==> src/rtl/instr_pipeline_pkg.sv <==
// Shared types and constants for the instruction pipeline sequencer.
package instr_pipeline_pkg;

  typedef enum logic [1:0] {
    ST_RUN    = 2'd0,
    ST_FLUSH  = 2'd1,
    ST_HALTED = 2'd2
  } state_t;

  localparam int DEFAULT_NOP = 0;
  localparam int STAGES_MIN  = 2;
  localparam int STAGES_MAX  = 8;

  function automatic logic stages_ok(input int stages);
    return (stages >= STAGES_MIN) && (stages <= STAGES_MAX);
  endfunction

endpackage

==> src/rtl/instr_pipeline_stage_reg.sv <==
// One pipeline stage: valid bit plus instruction register; reads back NOP when empty.
module pipe_stage_reg #(
  parameter int               WIDTH = 8,
  parameter logic [WIDTH-1:0] NOP   = '0
) (
  input  logic             clk,
  input  logic             rst_n,
  input  logic             load,
  input  logic             hold,
  input  logic             clear,
  input  logic             d_valid,
  input  logic [WIDTH-1:0] d_instr,
  output logic             q_valid,
  output logic [WIDTH-1:0] q_instr
);

  logic             valid_r;
  logic [WIDTH-1:0] instr_r;

  // Stage register: clear beats load, hold blocks load.
  always_ff @(posedge clk or negedge rst_n) begin
    if (!rst_n) begin
      valid_r <= 1'b0;
      instr_r <= NOP;
    end else if (clear) begin
      valid_r <= 1'b0;
      instr_r <= NOP;
    end else if (load && !hold) begin
      valid_r <= d_valid;
      instr_r <= d_valid ? d_instr : NOP;
    end else begin
      valid_r <= valid_r;
      instr_r <= instr_r;
    end
  end

  assign q_valid = valid_r;
  assign q_instr = valid_r ? instr_r : NOP;

endmodule

==> src/rtl/instr_pipeline.sv <==
// Parametrised instruction pipeline sequencer with fetch handshake, hold, flush and sticky halt.
// Optional retire counter enabled by defining INSTR_PIPELINE_RETIRE_COUNT_EN.
module instr_pipeline
  import instr_pipeline_pkg::*;
#(
  parameter int               STAGES    = 2,
  parameter int               WIDTH     = 8,
  parameter int               CNT_WIDTH = 16,
  parameter logic [WIDTH-1:0] NOP       = WIDTH'(DEFAULT_NOP)
) (
  input  logic                    CLK,
  input  logic                    RST_bar,
  input  logic                    IN_VALID,
  input  logic [WIDTH-1:0]        IN_INSTR,
  output logic                    IN_READY,
  input  logic                    HOLD,
  input  logic                    CANCEL,
  input  logic                    HALT_REQ,
  output logic [STAGES*WIDTH-1:0] STAGE_INSTR,
  output logic [STAGES-1:0]       STAGE_VALID,
  output logic                    HALTED,
  output logic [CNT_WIDTH-1:0]    RETIRE_COUNT
);

  if (!stages_ok(STAGES)) begin : g_stages_check
    $error("instr_pipeline: STAGES must be within 2..8");
  end

  state_t state_r;
  state_t state_next_s;

  logic             halt_take_s;
  logic             cancel_take_s;
  logic             advance_s;
  logic             freeze_s;
  logic             accept_s;
  logic             q_valid_s [STAGES];
  logic [WIDTH-1:0] q_instr_s [STAGES];
  logic             d_valid_s [STAGES];
  logic [WIDTH-1:0] d_instr_s [STAGES];

  // Halt is only honoured with a valid instruction in the oldest stage.
  assign halt_take_s   = HALT_REQ && q_valid_s[STAGES-1] && (state_r != ST_HALTED);
  assign cancel_take_s = CANCEL && !halt_take_s && (state_r != ST_HALTED);
  assign advance_s     = !halt_take_s && (state_r != ST_HALTED) && !HOLD && !CANCEL;
  assign freeze_s      = HOLD || halt_take_s || (state_r == ST_HALTED);

  assign IN_READY = RST_bar && (state_r == ST_RUN) && !HOLD && !CANCEL;
  assign accept_s = IN_VALID && IN_READY;
  assign HALTED   = (state_r == ST_HALTED);

  // FSM state register.
  always_ff @(posedge CLK or negedge RST_bar) begin
    if (!RST_bar) begin
      state_r <= ST_RUN;
    end else begin
      state_r <= state_next_s;
    end
  end

  // FSM next-state: halt dominates, flush bubble lasts exactly one cycle.
  always_comb begin
    state_next_s = state_r;
    case (state_r)
      ST_RUN: begin
        if (halt_take_s) begin
          state_next_s = ST_HALTED;
        end else if (CANCEL) begin
          state_next_s = ST_FLUSH;
        end else begin
          state_next_s = ST_RUN;
        end
      end
      ST_FLUSH: begin
        if (halt_take_s) begin
          state_next_s = ST_HALTED;
        end else begin
          state_next_s = ST_RUN;
        end
      end
      ST_HALTED: begin
        state_next_s = ST_HALTED;
      end
      default: begin
        state_next_s = ST_RUN;
      end
    endcase
  end

  for (genvar i = 0; i < STAGES; i++) begin : g_stage
    if (i == 0) begin : g_head
      assign d_valid_s[i] = accept_s;
      assign d_instr_s[i] = IN_INSTR;
    end else begin : g_body
      assign d_valid_s[i] = q_valid_s[i-1];
      assign d_instr_s[i] = q_instr_s[i-1];
    end

    // Cancel clears every stage: the oldest retires and takes in a bubble.
    pipe_stage_reg #(
      .WIDTH (WIDTH),
      .NOP   (NOP)
    ) u_stage (
      .clk     (CLK),
      .rst_n   (RST_bar),
      .load    (advance_s),
      .hold    (freeze_s),
      .clear   (cancel_take_s),
      .d_valid (d_valid_s[i]),
      .d_instr (d_instr_s[i]),
      .q_valid (q_valid_s[i]),
      .q_instr (q_instr_s[i])
    );

    assign STAGE_INSTR[i*WIDTH +: WIDTH] = q_instr_s[i];
    assign STAGE_VALID[i]                = q_valid_s[i];
  end

`ifdef INSTR_PIPELINE_RETIRE_COUNT_EN
  logic                 retire_take_s;
  logic [CNT_WIDTH-1:0] retire_count_r;

  assign retire_take_s = q_valid_s[STAGES-1] && (advance_s || cancel_take_s);

  // Retire counter, wrapping naturally at its width.
  always_ff @(posedge CLK or negedge RST_bar) begin
    if (!RST_bar) begin
      retire_count_r <= {CNT_WIDTH{1'b0}};
    end else if (retire_take_s) begin
      retire_count_r <= retire_count_r + CNT_WIDTH'(1);
    end else begin
      retire_count_r <= retire_count_r;
    end
  end

  assign RETIRE_COUNT = retire_count_r;
`else
  assign RETIRE_COUNT = {CNT_WIDTH{1'b0}};
`endif

endmodule

==> config.mk <==
export PLATFORM = asap7
export DESIGN_NAME = instr_pipeline
export DESIGN_NICKNAME = d
export VERILOG_FILES = /design/src/rtl/instr_pipeline_pkg.sv /design/src/rtl/instr_pipeline_stage_reg.sv /design/src/rtl/instr_pipeline.sv
export SDC_FILE = /design/constraint.sdc
export NUM_CORES = 1
export LEC_CHECK = 0
export ABC_AREA = 1
export ABC_CLOCK_PERIOD_IN_PS = 270
export BUFFER_PORTS_ARGS = -buffer_cell BUFx2_ASAP7_75t_R
export CORE_UTILIZATION = 50
export CORNER = BC
export CTS_CLUSTER_DIAMETER = 50
export CTS_CLUSTER_SIZE = 14
export DETAILED_ROUTE_END_ITERATION = 8
export GPL_TIMING_DRIVEN = 0
export PLACE_DENSITY = 0.8
export SLEW_MARGIN = 20
export SYNTH_ARGS = -nofsm -noshare
export SYNTH_HDL_FRONTEND = slang
export SYNTH_HIERARCHICAL = 1
export SYNTH_MINIMUM_KEEP_SIZE = 0
export SYNTH_SLANG_ARGS = --single-unit
==> constraint.sdc <==
# times in ps, capacitances in fF
create_clock -name CLK -period 270 [get_ports CLK]
set_input_delay 54 -clock CLK [delete_from_list [all_inputs] [get_ports CLK]]
set_output_delay 54 -clock CLK [all_outputs]
set_load 2 [all_outputs]
==> results.toml, run 1 <==
[routing]
drt-initial-drc-count = 2
avgRoutedWirePerCell_um = 1.048
wire_length_on_m4_um = 31
wirelength_um = 286
drc = 0
detailed_routing_iterations_pass_1 = 2
route.m3.wl_um = 134
drtAntennaViolNets = 0
detailroute.via_count = 1243
post_drt_via_cell_ratio = 4.553
detail_route.wirelength.m2_um = 103

[sta]
max_slew.worst_pin.slew_ps = 70.42
final.setup_skew_ps = 2.672
setup_viol = 0
fin_crit_ps = 207.7
timing_hold_violations_final = 0
slew_headroom = 0.7800
final.setup.worst_slack_ps = 62.27
slew_violations = 0
tns_ps = 0
fmax_ghz = 4.814
grt_setup_unrepaired = "no"
final_min_period_over_clock_period = 0.7694
fin_hold_ws_ps = 25.09

[grt]
grt_util_all_layers = 0.05602
grt_pass1_wl_um = 482
maximum_number_of_pins_on_one_net_before_global_route_repair = 22
globalRoute.totalOverflow = 0
vias_in_the_first_global_route = 1190

[finish]
diodes = 0
layout.core_utilization = 0.6741
flow.area_growth_from_synthesis_pct = 29.26
mostFrequentLayoutCells = "52 x BUFx2_ASAP7_75t_R, 39 x INVx1_ASAP7_75t_R, 23 x NAND2x1_ASAP7_75t_R, 23 x NOR2x1_ASAP7_75t_R"
finished_cell_area_um2 = 24.22
leading_cell_type_in_the_layout_fill_and_taps_excluded = "BUFx2_ASAP7_75t_R"
drive_above_1_share = 0.2882
layout.nets = 244

[clocking]
clock_sink_count = 20
clk_path_buf_depth = 2
cts_tree = "done"
cts.reportedPaths.clkPinSlew_ps = 24
cts.hold.buffers_added = 0
cts_buffers = 3
ctsHtreeMaxLevel = 1
cts_post_setup_buffers_inserted = 0
cts_resized = 0
clockRootBuffer = "BUFx2_ASAP7_75t_R"
worst_skew_pair_latency_ps = 34

[critical_path]
ff2ff_setup_slack_ps = 64
critical_path.startpoint_type = "flop"
r2r_end = "g_stage[1].u_stage/instr_r[2]$_DFFE_PN0P_"
cp_data_required_time_ps = 216
reg2regPathDepth = 8
critPathArrivalTime_ps = 154
critPathMaxFanout = 3
timing.rr.start = "g_stage[1].u_stage/q_valid$_DFFE_PN0P_"
setup.worst_path.class = "reg2out"
crit_path_from = "state_r[1]$_DFF_PN0_"
critPathCaptureType = "output port"

[worst_hold_path]
hold_path_class = "in2async"

[power]
irDropWorstVdd_mv = 2.022
power.density_nw_per_um2 = 6617
power_leakage_nw = 11.19

[die]
row_count = 22
floorplan.die.width_um = 8.121
start_util = 0.5215
die_height_um = 8.121
num_io_pins = 50
die_area_um2 = 65.95
core_um2 = 35.93

[place]
pre_cts_slack_ps = 68.86
hpwl_um = 230.4
gp_congestion = 0.4706
portBuffers = 33
dpl_cell_area_um2 = 23.82

[yosys]
avgSynthCellArea_um2 = 0.1171
ys.warnings.count = 34
synth.lib_cells_used.distinct = 16
ys_seq_elements = 20
syn-instance-count = 160
netlist_area_um2 = 18.74
fraction_of_the_yosys_area_taken_by_sequential_cells = 0.4047

[status]
status = "completed"

[run]
timing.max_cap.violations = 0
[area by class of cell]
class                   count  area (um2)
plain buffers              18       1.400
clock buffers               4      0.3937
fillers                   225       11.71
inverters                  43       1.968
multi-input cells          75       7.611
flip-flops and latches     20       7.582
well taps                  44       1.283
tie cells                  36       1.575
repair buffers             33       2.406
[cells by family (layout without fill, tap and decap cells)]
logic type             Yosys count  count (layout)  share of synthesized area
other                            4              36                   0.009339
buffers and inverters           61              98                     0.1798
AO/OA/AOI/OAI                   21              21                     0.1307
flip-flops                      20              20                     0.4047
AND/OR/NAND/NOR                 54              54                     0.2755
[cell usage after synthesis]
library cell | number | share of area
INVx1_ASAP7_75t_R | 39 | 0.091
TIEHIx1_ASAP7_75t_R | 3 | 0.0070
BUFx4f_ASAP7_75t_R | 2 | 0.012
NOR2x1_ASAP7_75t_R | 23 | 0.11
INVx2_ASAP7_75t_R | 3 | 0.0093
AOI21x1_ASAP7_75t_R | 3 | 0.019
BUFx2_ASAP7_75t_R | 16 | 0.062
OAI21x1_ASAP7_75t_R | 18 | 0.11
NAND2x1_ASAP7_75t_R | 23 | 0.11
NOR3x1_ASAP7_75t_R | 1 | 0.0086
INVx4_ASAP7_75t_R | 1 | 0.0047
AND3x2_ASAP7_75t_R | 1 | 0.0054
NOR2x2_ASAP7_75t_R | 2 | 0.016
DFFASRHQNx1_ASAP7_75t_R | 20 | 0.40
TIELOx1_ASAP7_75t_R | 1 | 0.0023
NAND2x2_ASAP7_75t_R | 4 | 0.031
[critical path, cell delays in order, from the launching register on]
cell                     delay (ps)
DFFASRHQNx1_ASAP7_75t_R          62
NAND2x1_ASAP7_75t_R              27
NOR2x1_ASAP7_75t_R               13
BUFx2_ASAP7_75t_R                17
[per-layer routing]
metal | up-vias | global-route usage | share of wire
M5 | 0 | 0.02490 | 0.056
M7 | - | 0 | 0
M2 | 601 | 0.1116 | 0.36
M6 | 0 | 0 | 0
M4 | 28 | 0.02497 | 0.11
M1 | 539 | - | -
M3 | 75 | 0.1132 | 0.47
[report_power, final]
part / internal, W / leakage [nW] / total (W) / switching (W)
Combinational: 0.0000105 / 8.91 / 0.0000320 / 0.0000215
Sequential: 0.0000614 / 2.00 / 0.0000622 / 0.000000854
Clock: 0.0000317 / 0.283 / 0.0000660 / 0.0000342
[per-stage QoR]
| step | cells | power [W] |
|---|---|---|
| 6_report | 273 | 0.0001602 |
| 5_1_grt | 273 | 0.0001645 |
| 4_1_cts | 273 | 0.0001601 |
| 3_5_place_dp | 269 | 0.00009608 |
| 3_3_place_gp | 269 | 0.00009599 |
| 2_1_floorplan | 192 | 0.00008760 |
[sequential cells by signal, summed over array words and instances, names as in the netlist]
register                 count
g_stage.u_stage/instr_r     16
g_stage.u_stage/q_valid      2
state_r                      2
[how the worst max path moves through the flow]
stage | endpoint | slack, ps | cells past startpoint
6_report | IN_READY | 62 | 3
5_1_grt | g_stage[1].u_stage/instr_r[3]$_DFFE_PN0P_ | 58 | 8
4_1_cts | IN_READY | 62 | 3
3_5_place_dp | g_stage[0].u_stage/instr_r[4]$_DFFE_PN0P_ | 69 | 8
3_3_place_gp | g_stage[0].u_stage/instr_r[6]$_DFFE_PN0P_ | 69 | 8
2_1_floorplan | g_stage[1].u_stage/q_valid$_DFFE_PN0P_ | 76 | 8
No activity file was read; power rests on OpenSTA's default activity.
==> run 2: changes to the inputs <==
--- a/config.mk
+++ b/config.mk
@@ -5,16 +5,16 @@
 export SDC_FILE = /design/constraint.sdc
 export NUM_CORES = 1
 export LEC_CHECK = 0
-export ABC_AREA = 1
-export ABC_CLOCK_PERIOD_IN_PS = 270
+export ABC_AREA = 0
+export ABC_CLOCK_PERIOD_IN_PS = 166
 export BUFFER_PORTS_ARGS = -buffer_cell BUFx2_ASAP7_75t_R
-export CORE_UTILIZATION = 50
+export CORE_UTILIZATION = 47
 export CORNER = BC
 export CTS_CLUSTER_DIAMETER = 50
 export CTS_CLUSTER_SIZE = 14
 export DETAILED_ROUTE_END_ITERATION = 8
 export GPL_TIMING_DRIVEN = 0
-export PLACE_DENSITY = 0.8
+export PLACE_DENSITY = 0.78
 export SLEW_MARGIN = 20
 export SYNTH_ARGS = -nofsm -noshare
 export SYNTH_HDL_FRONTEND = slang
==> constraint.sdc (replaced) <==
# times in ps, capacitances in fF
create_clock -name CLK -period 166 [get_ports CLK]
set_input_delay 33.2 -clock CLK [delete_from_list [all_inputs] [get_ports CLK]]
set_output_delay 33.2 -clock CLK [all_outputs]
set_load 2 [all_outputs]
==> run 2 against run 1 <==
  * The run now ends with negative setup slack unresolved
  * Global-route usage rose by 1.3 points
  * Die area increased by 9.8%
  * Critical path depth up 5
  * Area after synthesis up 6.4%
  * Sequential power is 130% higher
  * Clock-buffer cell count unchanged
  * Final area grew 21%
  * Worst setup slack got worse by 78 ps
  * Core utilization increased by 5.3 points
  * Worst hold slack worse by 21 ps
  * Largest power group is now combinational cells
==> results.toml, run 2 <==
[status]
status = "complete, but fails checks"
violations = "negative setup slack"

[yosys]
ys.warnings.count = 34
ys_seq_elements = 20
yosysMostFrequentCell = "DFFASRHQNx1_ASAP7_75t_R"
synth.lib_cells_used.distinct = 24
avgSynthCellArea_um2 = 0.1434
yosys.area.top_type_share = 0.3804
synth-async-reset-ratio = 1.000
syn-instance-count = 139
synth_top_area_cell = "DFFASRHQNx1_ASAP7_75t_R"
post_synth_most_frequent_cells = "20 x DFFASRHQNx1_ASAP7_75t_R, 16 x AOI21x1_ASAP7_75t_R, 16 x BUFx2_ASAP7_75t_R, 16 x NOR2x1_ASAP7_75t_R, 16 x OA21x2_ASAP7_75t_R"
netlist_area_um2 = 19.93
synthFlopType = "DFFASRHQNx1_ASAP7_75t_R"
yosys-top-cells-area = "DFFASRHQNx1_ASAP7_75t_R 38%, AOI21x1_ASAP7_75t_R 9.4%, OA21x2_ASAP7_75t_R 8.2%, NOR2x1_ASAP7_75t_R 7.0%, BUFx2_ASAP7_75t_R 5.9%"
fraction_of_the_yosys_area_taken_by_sequential_cells = 0.3804

[die]
floorplan.die.width_um = 8.511
die_area_um2 = 72.44
row_count = 23
start_util = 0.4953
num_io_pins = 50
die_height_um = 8.511
core_um2 = 40.24

[grt]
grt_pass1_wl_um = 611
grt_util_all_layers = 0.06884
vias_in_the_first_global_route = 1384
globalRoute.totalOverflow = 0
maximum_number_of_pins_on_one_net_before_global_route_repair = 23

[place]
numPlacedInstances = 250
gp_congestion = 0.4825
pre_cts_slack_ps = -21.34
portBuffers = 33
hpwl_um = 296.7

[clocking]
clockRootBuffer = "BUFx2_ASAP7_75t_R"
cts_buffers = 3
cts.reportedPaths.clkPinSlew_ps = 25
clk_path_buf_depth = 2
clock_sink_count = 20
cts_tree = "done"
worst_skew_pair_latency_ps = 34
cts.hold.buffers_added = 0
ctsHtreeMaxLevel = 1

[routing]
route.m3.wl_um = 212
detailroute.via_count = 1528
detailed_routing_iterations_pass_1 = 3
wirelength_um = 404
post_drt_via_cell_ratio = 5.577
wire_length_on_m4_um = 44
drtAntennaViolNets = 0
drc = 0
drt-initial-drc-count = 20
detail_route.wirelength.m2_um = 126
avgRoutedWirePerCell_um = 1.474

[sta]
final.setup_skew_ps = 2.414
slew_headroom = 0.7727
final_min_period_over_clock_period = 1.096
max_slew.worst_pin.slew_ps = 72.73
final.setup.worst_slack_ps = -15.97
timing_hold_violations_final = 0
fin_hold_ws_ps = 4.521
tns_ps = -338.4
fmax_ghz = 5.495
slew_violations = 0
grt_setup_unrepaired = "yes"
setup_viol = 32
fin_crit_ps = 182.0

[critical_path]
ff2ff_setup_slack_ps = -16
setup.worst_path.class = "reg2reg"
critPathMaxFanout = 6
critical_path.startpoint_type = "flop"
critPathArrivalTime_ps = 207
critPathCaptureType = "flop"
cp_data_required_time_ps = 191

[finish]
leading_cell_type_in_the_layout_fill_and_taps_excluded = "BUFx2_ASAP7_75t_R"
drive_above_1_share = 0.5833
diodes = 0
fillers = 201
mostFrequentLayoutCells = "40 x BUFx2_ASAP7_75t_R, 20 x DFFASRHQNx1_ASAP7_75t_R, 20 x TIEHIx1_ASAP7_75t_R"
max_ffs_per_register = 16
max_flop_register = "g_stage.u_stage/instr_r"
final_cells = 274
flow.area_growth_from_synthesis_pct = 46.82
layout.nets = 243

[power]
report.power.total_w = 0.0006498
power.density_nw_per_um2 = 22210
irDropWorstVdd_mv = 7.866
power_leakage_nw = 17.05

[worst_hold_path]
hold_path_class = "in2async"

[run]
timing.max_cap.violations = 0
## run 2: cell types whose count changed in the layout (fill, tap and decap cells not counted), sizes merged, moves of 4 or more
cell and delta:
OA211 +4, AOI21 +13, INV -35, NOR2 -8
OAI21 -18, AND4 +18, BUF +28, OA21 +16
NAND2 -24
## run 2: through the flow
step	util	cell area, um2
6_report	0.7272	29.26
4_1_cts	0.6873	27.66
3_3_place_gp	0.6254	25.17
2_1_floorplan	-	21.42
5_1_grt	0.7272	29.26
3_5_place_dp	0.6254	25.17
## run 2: routing by layer
| metal | up-vias | global-route usage | part of all wire |
|---|---|---|---|
| M1 | 606 | - | - |
| M2 | 790 | 0.1294 | 0.31 |
| M3 | 100 | 0.1432 | 0.52 |
| M4 | 32 | 0.02859 | 0.11 |
| M5 | 0 | 0.03625 | 0.052 |
| M6 | 0 | 0 | 0 |
| M7 | - | 0 | 0 |
## run 2: worst max-delay path, cell delays in order (launching register included)
cell                     delay (ps)
DFFASRHQNx1_ASAP7_75t_R          45
BUFx6f_ASAP7_75t_R               15
INVx5_ASAP7_75t_R                 6
NAND2x2_ASAP7_75t_R               7
OA211x2_ASAP7_75t_R              24
BUFx6f_ASAP7_75t_R               17
BUFx6f_ASAP7_75t_R               14
AND4x2_ASAP7_75t_R               24
OA21x2_ASAP7_75t_R               16
## run 2: area by class of cell
cell class / instances / area, um2 / share of cell area
clock buffers: 4 / 0.3937 / 0.01345
inverters: 8 / 0.5540 / 0.01893
plain buffers: 26 / 3.033 / 0.1036
flip-flops and latches: 20 / 7.582 / 0.2591
multi-input cells: 81 / 9.346 / 0.3194
well taps: 46 / 1.341 / 0.04584
repair buffers: 53 / 5.438 / 0.1858
tie cells: 36 / 1.575 / 0.05381
## run 2: cell families after synthesis
group / share of synthesized area
flip-flops: 0.3804
AO/OA/AOI/OAI: 0.2195
buffers and inverters: 0.1778
AND/OR/NAND/NOR: 0.2136
other: 0.008778
## run 2: path summary, 6_finish.rpt
kind	from	to	depth (start not counted)
max	g_stage[1].u_stage/q_valid$_DFFE_PN0P_	g_stage[0].u_stage/instr_r[5]$_DFFE_PN0P_	8
min	RST_bar	g_stage[1].u_stage/instr_r[4]$_DFFE_PN0P_	1
max reg2reg	g_stage[1].u_stage/q_valid$_DFFE_PN0P_	g_stage[0].u_stage/instr_r[5]$_DFFE_PN0P_	8
min reg2reg	g_stage[1].u_stage/instr_r[0]$_DFFE_PN0P_	g_stage[1].u_stage/instr_r[0]$_DFFE_PN0P_	2
max in group asynchronous	RST_bar	g_stage[0].u_stage/instr_r[7]$_DFFE_PN0P_	1
min in group CLK	CANCEL	state_r[0]$_DFF_PN0_	2
## run 2: power by group
part / leakage, nW / internal, W / total, W / switching (W)
logic: 14.8 / 0.000208 / 0.000402 / 0.000193
registers: 2.01 / 0.000124 / 0.000140 / 0.0000159
clock network: 0.283 / 0.0000517 / 0.000108 / 0.0000566
## run 2: timing repair
action                                  CTS  global route
endpoints found under the setup margin   20            36
pin swaps                                16             6
setup buffers                            13             4
hold endpoints to repair                  0             0
resized for setup                        15            28
cloned                                    2             1
==> run 3: changes to the inputs <==
--- a/config.mk
+++ b/config.mk
@@ -8,13 +8,15 @@
 export ABC_AREA = 0
 export ABC_CLOCK_PERIOD_IN_PS = 166
 export BUFFER_PORTS_ARGS = -buffer_cell BUFx2_ASAP7_75t_R
-export CORE_UTILIZATION = 47
+export CELL_PAD_IN_SITES_DETAIL_PLACEMENT = 1
+export CELL_PAD_IN_SITES_GLOBAL_PLACEMENT = 1
+export CORE_UTILIZATION = 36
 export CORNER = BC
 export CTS_CLUSTER_DIAMETER = 50
 export CTS_CLUSTER_SIZE = 14
 export DETAILED_ROUTE_END_ITERATION = 8
 export GPL_TIMING_DRIVEN = 0
-export PLACE_DENSITY = 0.78
+export PLACE_DENSITY_LB_ADDON = 0.1
 export SLEW_MARGIN = 20
 export SYNTH_ARGS = -nofsm -noshare
 export SYNTH_HDL_FRONTEND = slang
==> run 3 against run 2 <==
  * Power decreased by 11%
  * Flip-flop and latch count unchanged
  * Core utilization decreased by 21 points
  * The run still ends with negative setup slack unresolved
  * Clock-buffer cell count unchanged
  * Register-to-register slack about the same
  * Largest cell class unchanged
==> results.toml, run 3 (synthesized netlist as in run 2, its figures left out) <==
[finish]
leading_cell_type_in_the_layout_fill_and_taps_excluded = "BUFx2_ASAP7_75t_R"
drive_above_1_share = 0.5611
mostFrequentLayoutCells = "40 x BUFx2_ASAP7_75t_R, 20 x DFFASRHQNx1_ASAP7_75t_R, 20 x TIEHIx1_ASAP7_75t_R, 20 x BUFx3_ASAP7_75t_R"
ff_latch_area_um2 = 7.582
fillers = 402
layout.core_utilization = 0.5161
layout.nets = 236
max_flop_register = "g_stage.u_stage/instr_r"
diodes = 0
flow.area_growth_from_synthesis_pct = 39.65
area_of_the_multi_input_gates_um2 = 9.171
max_ffs_per_register = 16

[routing]
drtAntennaViolNets = 0
detailed_routing_iterations_pass_1 = 2
drc = 0
post_drt_via_cell_ratio = 5.400
drt-initial-drc-count = 22
avgRoutedWirePerCell_um = 1.575
wirelength_um = 433
detailroute.via_count = 1485

[critical_path]
critical_path_top_delay_cell = "DFFASRHQNx1_ASAP7_75t_R"
critPathCaptureType = "flop"
ff2ff_setup_slack_ps = -17
timing.critical_path.mode_cell = "BUFx6f_ASAP7_75t_R"
timing.critical_path.max_delay_family = "buffers and inverters"
critPathCapture = "g_stage[0].u_stage/instr_r[0]$_DFFE_PN0P_"
critical_path.startpoint_type = "flop"
critPathArrivalTime_ps = 206
critPathMaxFanout = 6
worst_path_largest_cell_delay_ps = 45
crit_path_from = "g_stage[1].u_stage/q_valid$_DFFE_PN0P_"
stages_on_the_worst_setup_path = 8
cp.buffers_inverters = 4
r2r_end = "g_stage[0].u_stage/instr_r[0]$_DFFE_PN0P_"
setup.worst_path.class = "reg2reg"
reg2regPathDepth = 8
crit_chain = "BUFx6f -> INVx5 -> NAND2x2 -> OA211x2 -> BUFx6f -> BUFx4f -> AOI21x1 -> OA21x2"
cp_data_required_time_ps = 189
timing.rr.start = "g_stage[1].u_stage/q_valid$_DFFE_PN0P_"

[clocking]
clock_sink_count = 20
worst_skew_pair_latency_ps = 34
cts_buffers = 3
ctsHtreeMaxLevel = 1
clk_path_buf_depth = 2
cts_tree = "done"
cts.reportedPaths.clkPinSlew_ps = 27
clockRootBuffer = "BUFx2_ASAP7_75t_R"

[sta]
final_min_period_over_clock_period = 1.100
fin_crit_ps = 182.6
grt_setup_unrepaired = "yes"
setup_viol = 33
slew_violations = 0
final.setup_skew_ps = 2.661
fmax_ghz = 5.477
timing_hold_violations_final = 0
max_slew.worst_pin.slew_ps = 74.47
fin_hold_ws_ps = 4.430
final.setup.worst_slack_ps = -16.60
slew_headroom = 0.7673

[die]
die_height_um = 9.440
die_area_um2 = 89.11
core_um2 = 53.93
floorplan.die.width_um = 9.440
start_util = 0.3696
num_io_pins = 50
row_count = 27

[status]
violations = "negative setup slack"
status = "complete, but fails checks"

[grt]
grt_pass1_wl_um = 711
grt_util_all_layers = 0.06183
vias_in_the_first_global_route = 1588
maximum_number_of_pins_on_one_net_before_global_route_repair = 23
globalRoute.totalOverflow = 0

[worst_hold_path]
hold_path_class = "in2async"

[place]
hpwl_um = 326.3
gp_congestion = 0.5127
portBuffers = 33

[power]
power_leakage_nw = 15.30
power.density_nw_per_um2 = 20800
report.power.total_w = 0.0005788
irDropWorstVdd_mv = 4.018

[run]
timing.max_cap.violations = 0
==> run 3: changes by cell type in the layout (fill, tap and decap cells not counted), sizes merged <==
cell,previous run,this run
BUF,83,76
==> run 3: repair_timing <==
action	4_1_cts	5_1_grt
hold endpoints to repair	0	0
endpoints found under the setup margin	20	37
setup buffers	9	0
pin swaps	11	9
gates cloned	4	1
resized for setup	10	23
hold buffers	0	0
==> run 3: power by group <==
| part | switching (W) | internal, W | leakage [nW] |
|---|---|---|---|
| sequential | 0.0000149 | 0.000124 | 2.01 |
| clock | 0.0000583 | 0.0000517 | 0.283 |
| combinational | 0.000177 | 0.000153 | 13.0 |
==> run 3: metrics by stage <==
stage	instance area (um2)	setup WS [ps]	std cells	setup TNS, ps
after floorplan	21.42	-14.17	171	-196.0
after detailed placement	25.40	-21.86	258	-326.5
after CTS	27.18	-16.30	275	-347.1
after global placement	25.40	-20.02	258	-296.7
after global routing	27.83	-22.08	275	-472.6
final	27.83	-16.60	275	-291.5
==> run 3: final cells by class <==
cell class / count / share of cell area
inverters: 8 / 0.01886
clock buffers: 4 / 0.01414
flip-flops and latches: 20 / 0.2724
well taps: 54 / 0.05657
repair buffers: 46 / 0.1430
tie cells: 36 / 0.05657
plain buffers: 26 / 0.1090
multi-input cells: 81 / 0.3295
==> run 3: worst min path at each step <==
| stage | startpoint | end | slack [ps] | cells past startpoint |
|---|---|---|---|---|
| after floorplan | RST_bar | g_stage[0].u_stage/instr_r[0]$_DFFE_PN0P_ | 16 | 0 |
| after global placement | RST_bar | g_stage[1].u_stage/instr_r[6]$_DFFE_PN0P_ | 45 | 1 |
| after detailed placement | RST_bar | g_stage[1].u_stage/instr_r[6]$_DFFE_PN0P_ | 46 | 1 |
| after CTS | RST_bar | g_stage[1].u_stage/instr_r[6]$_DFFE_PN0P_ | 5 | 1 |
| after global routing | RST_bar | g_stage[1].u_stage/instr_r[6]$_DFFE_PN0P_ | 4 | 1 |
| final | RST_bar | g_stage[1].u_stage/instr_r[6]$_DFFE_PN0P_ | 4 | 1 |
==> run 3: layer usage <==
metal | wire [um] | GRT usage
M2 | 164 | 0.1264
M3 | 221 | 0.1323
M4 | 30 | 0.02220
M5 | 17 | 0.01885
M6 | 0 | 0
M7 | 0 | 0
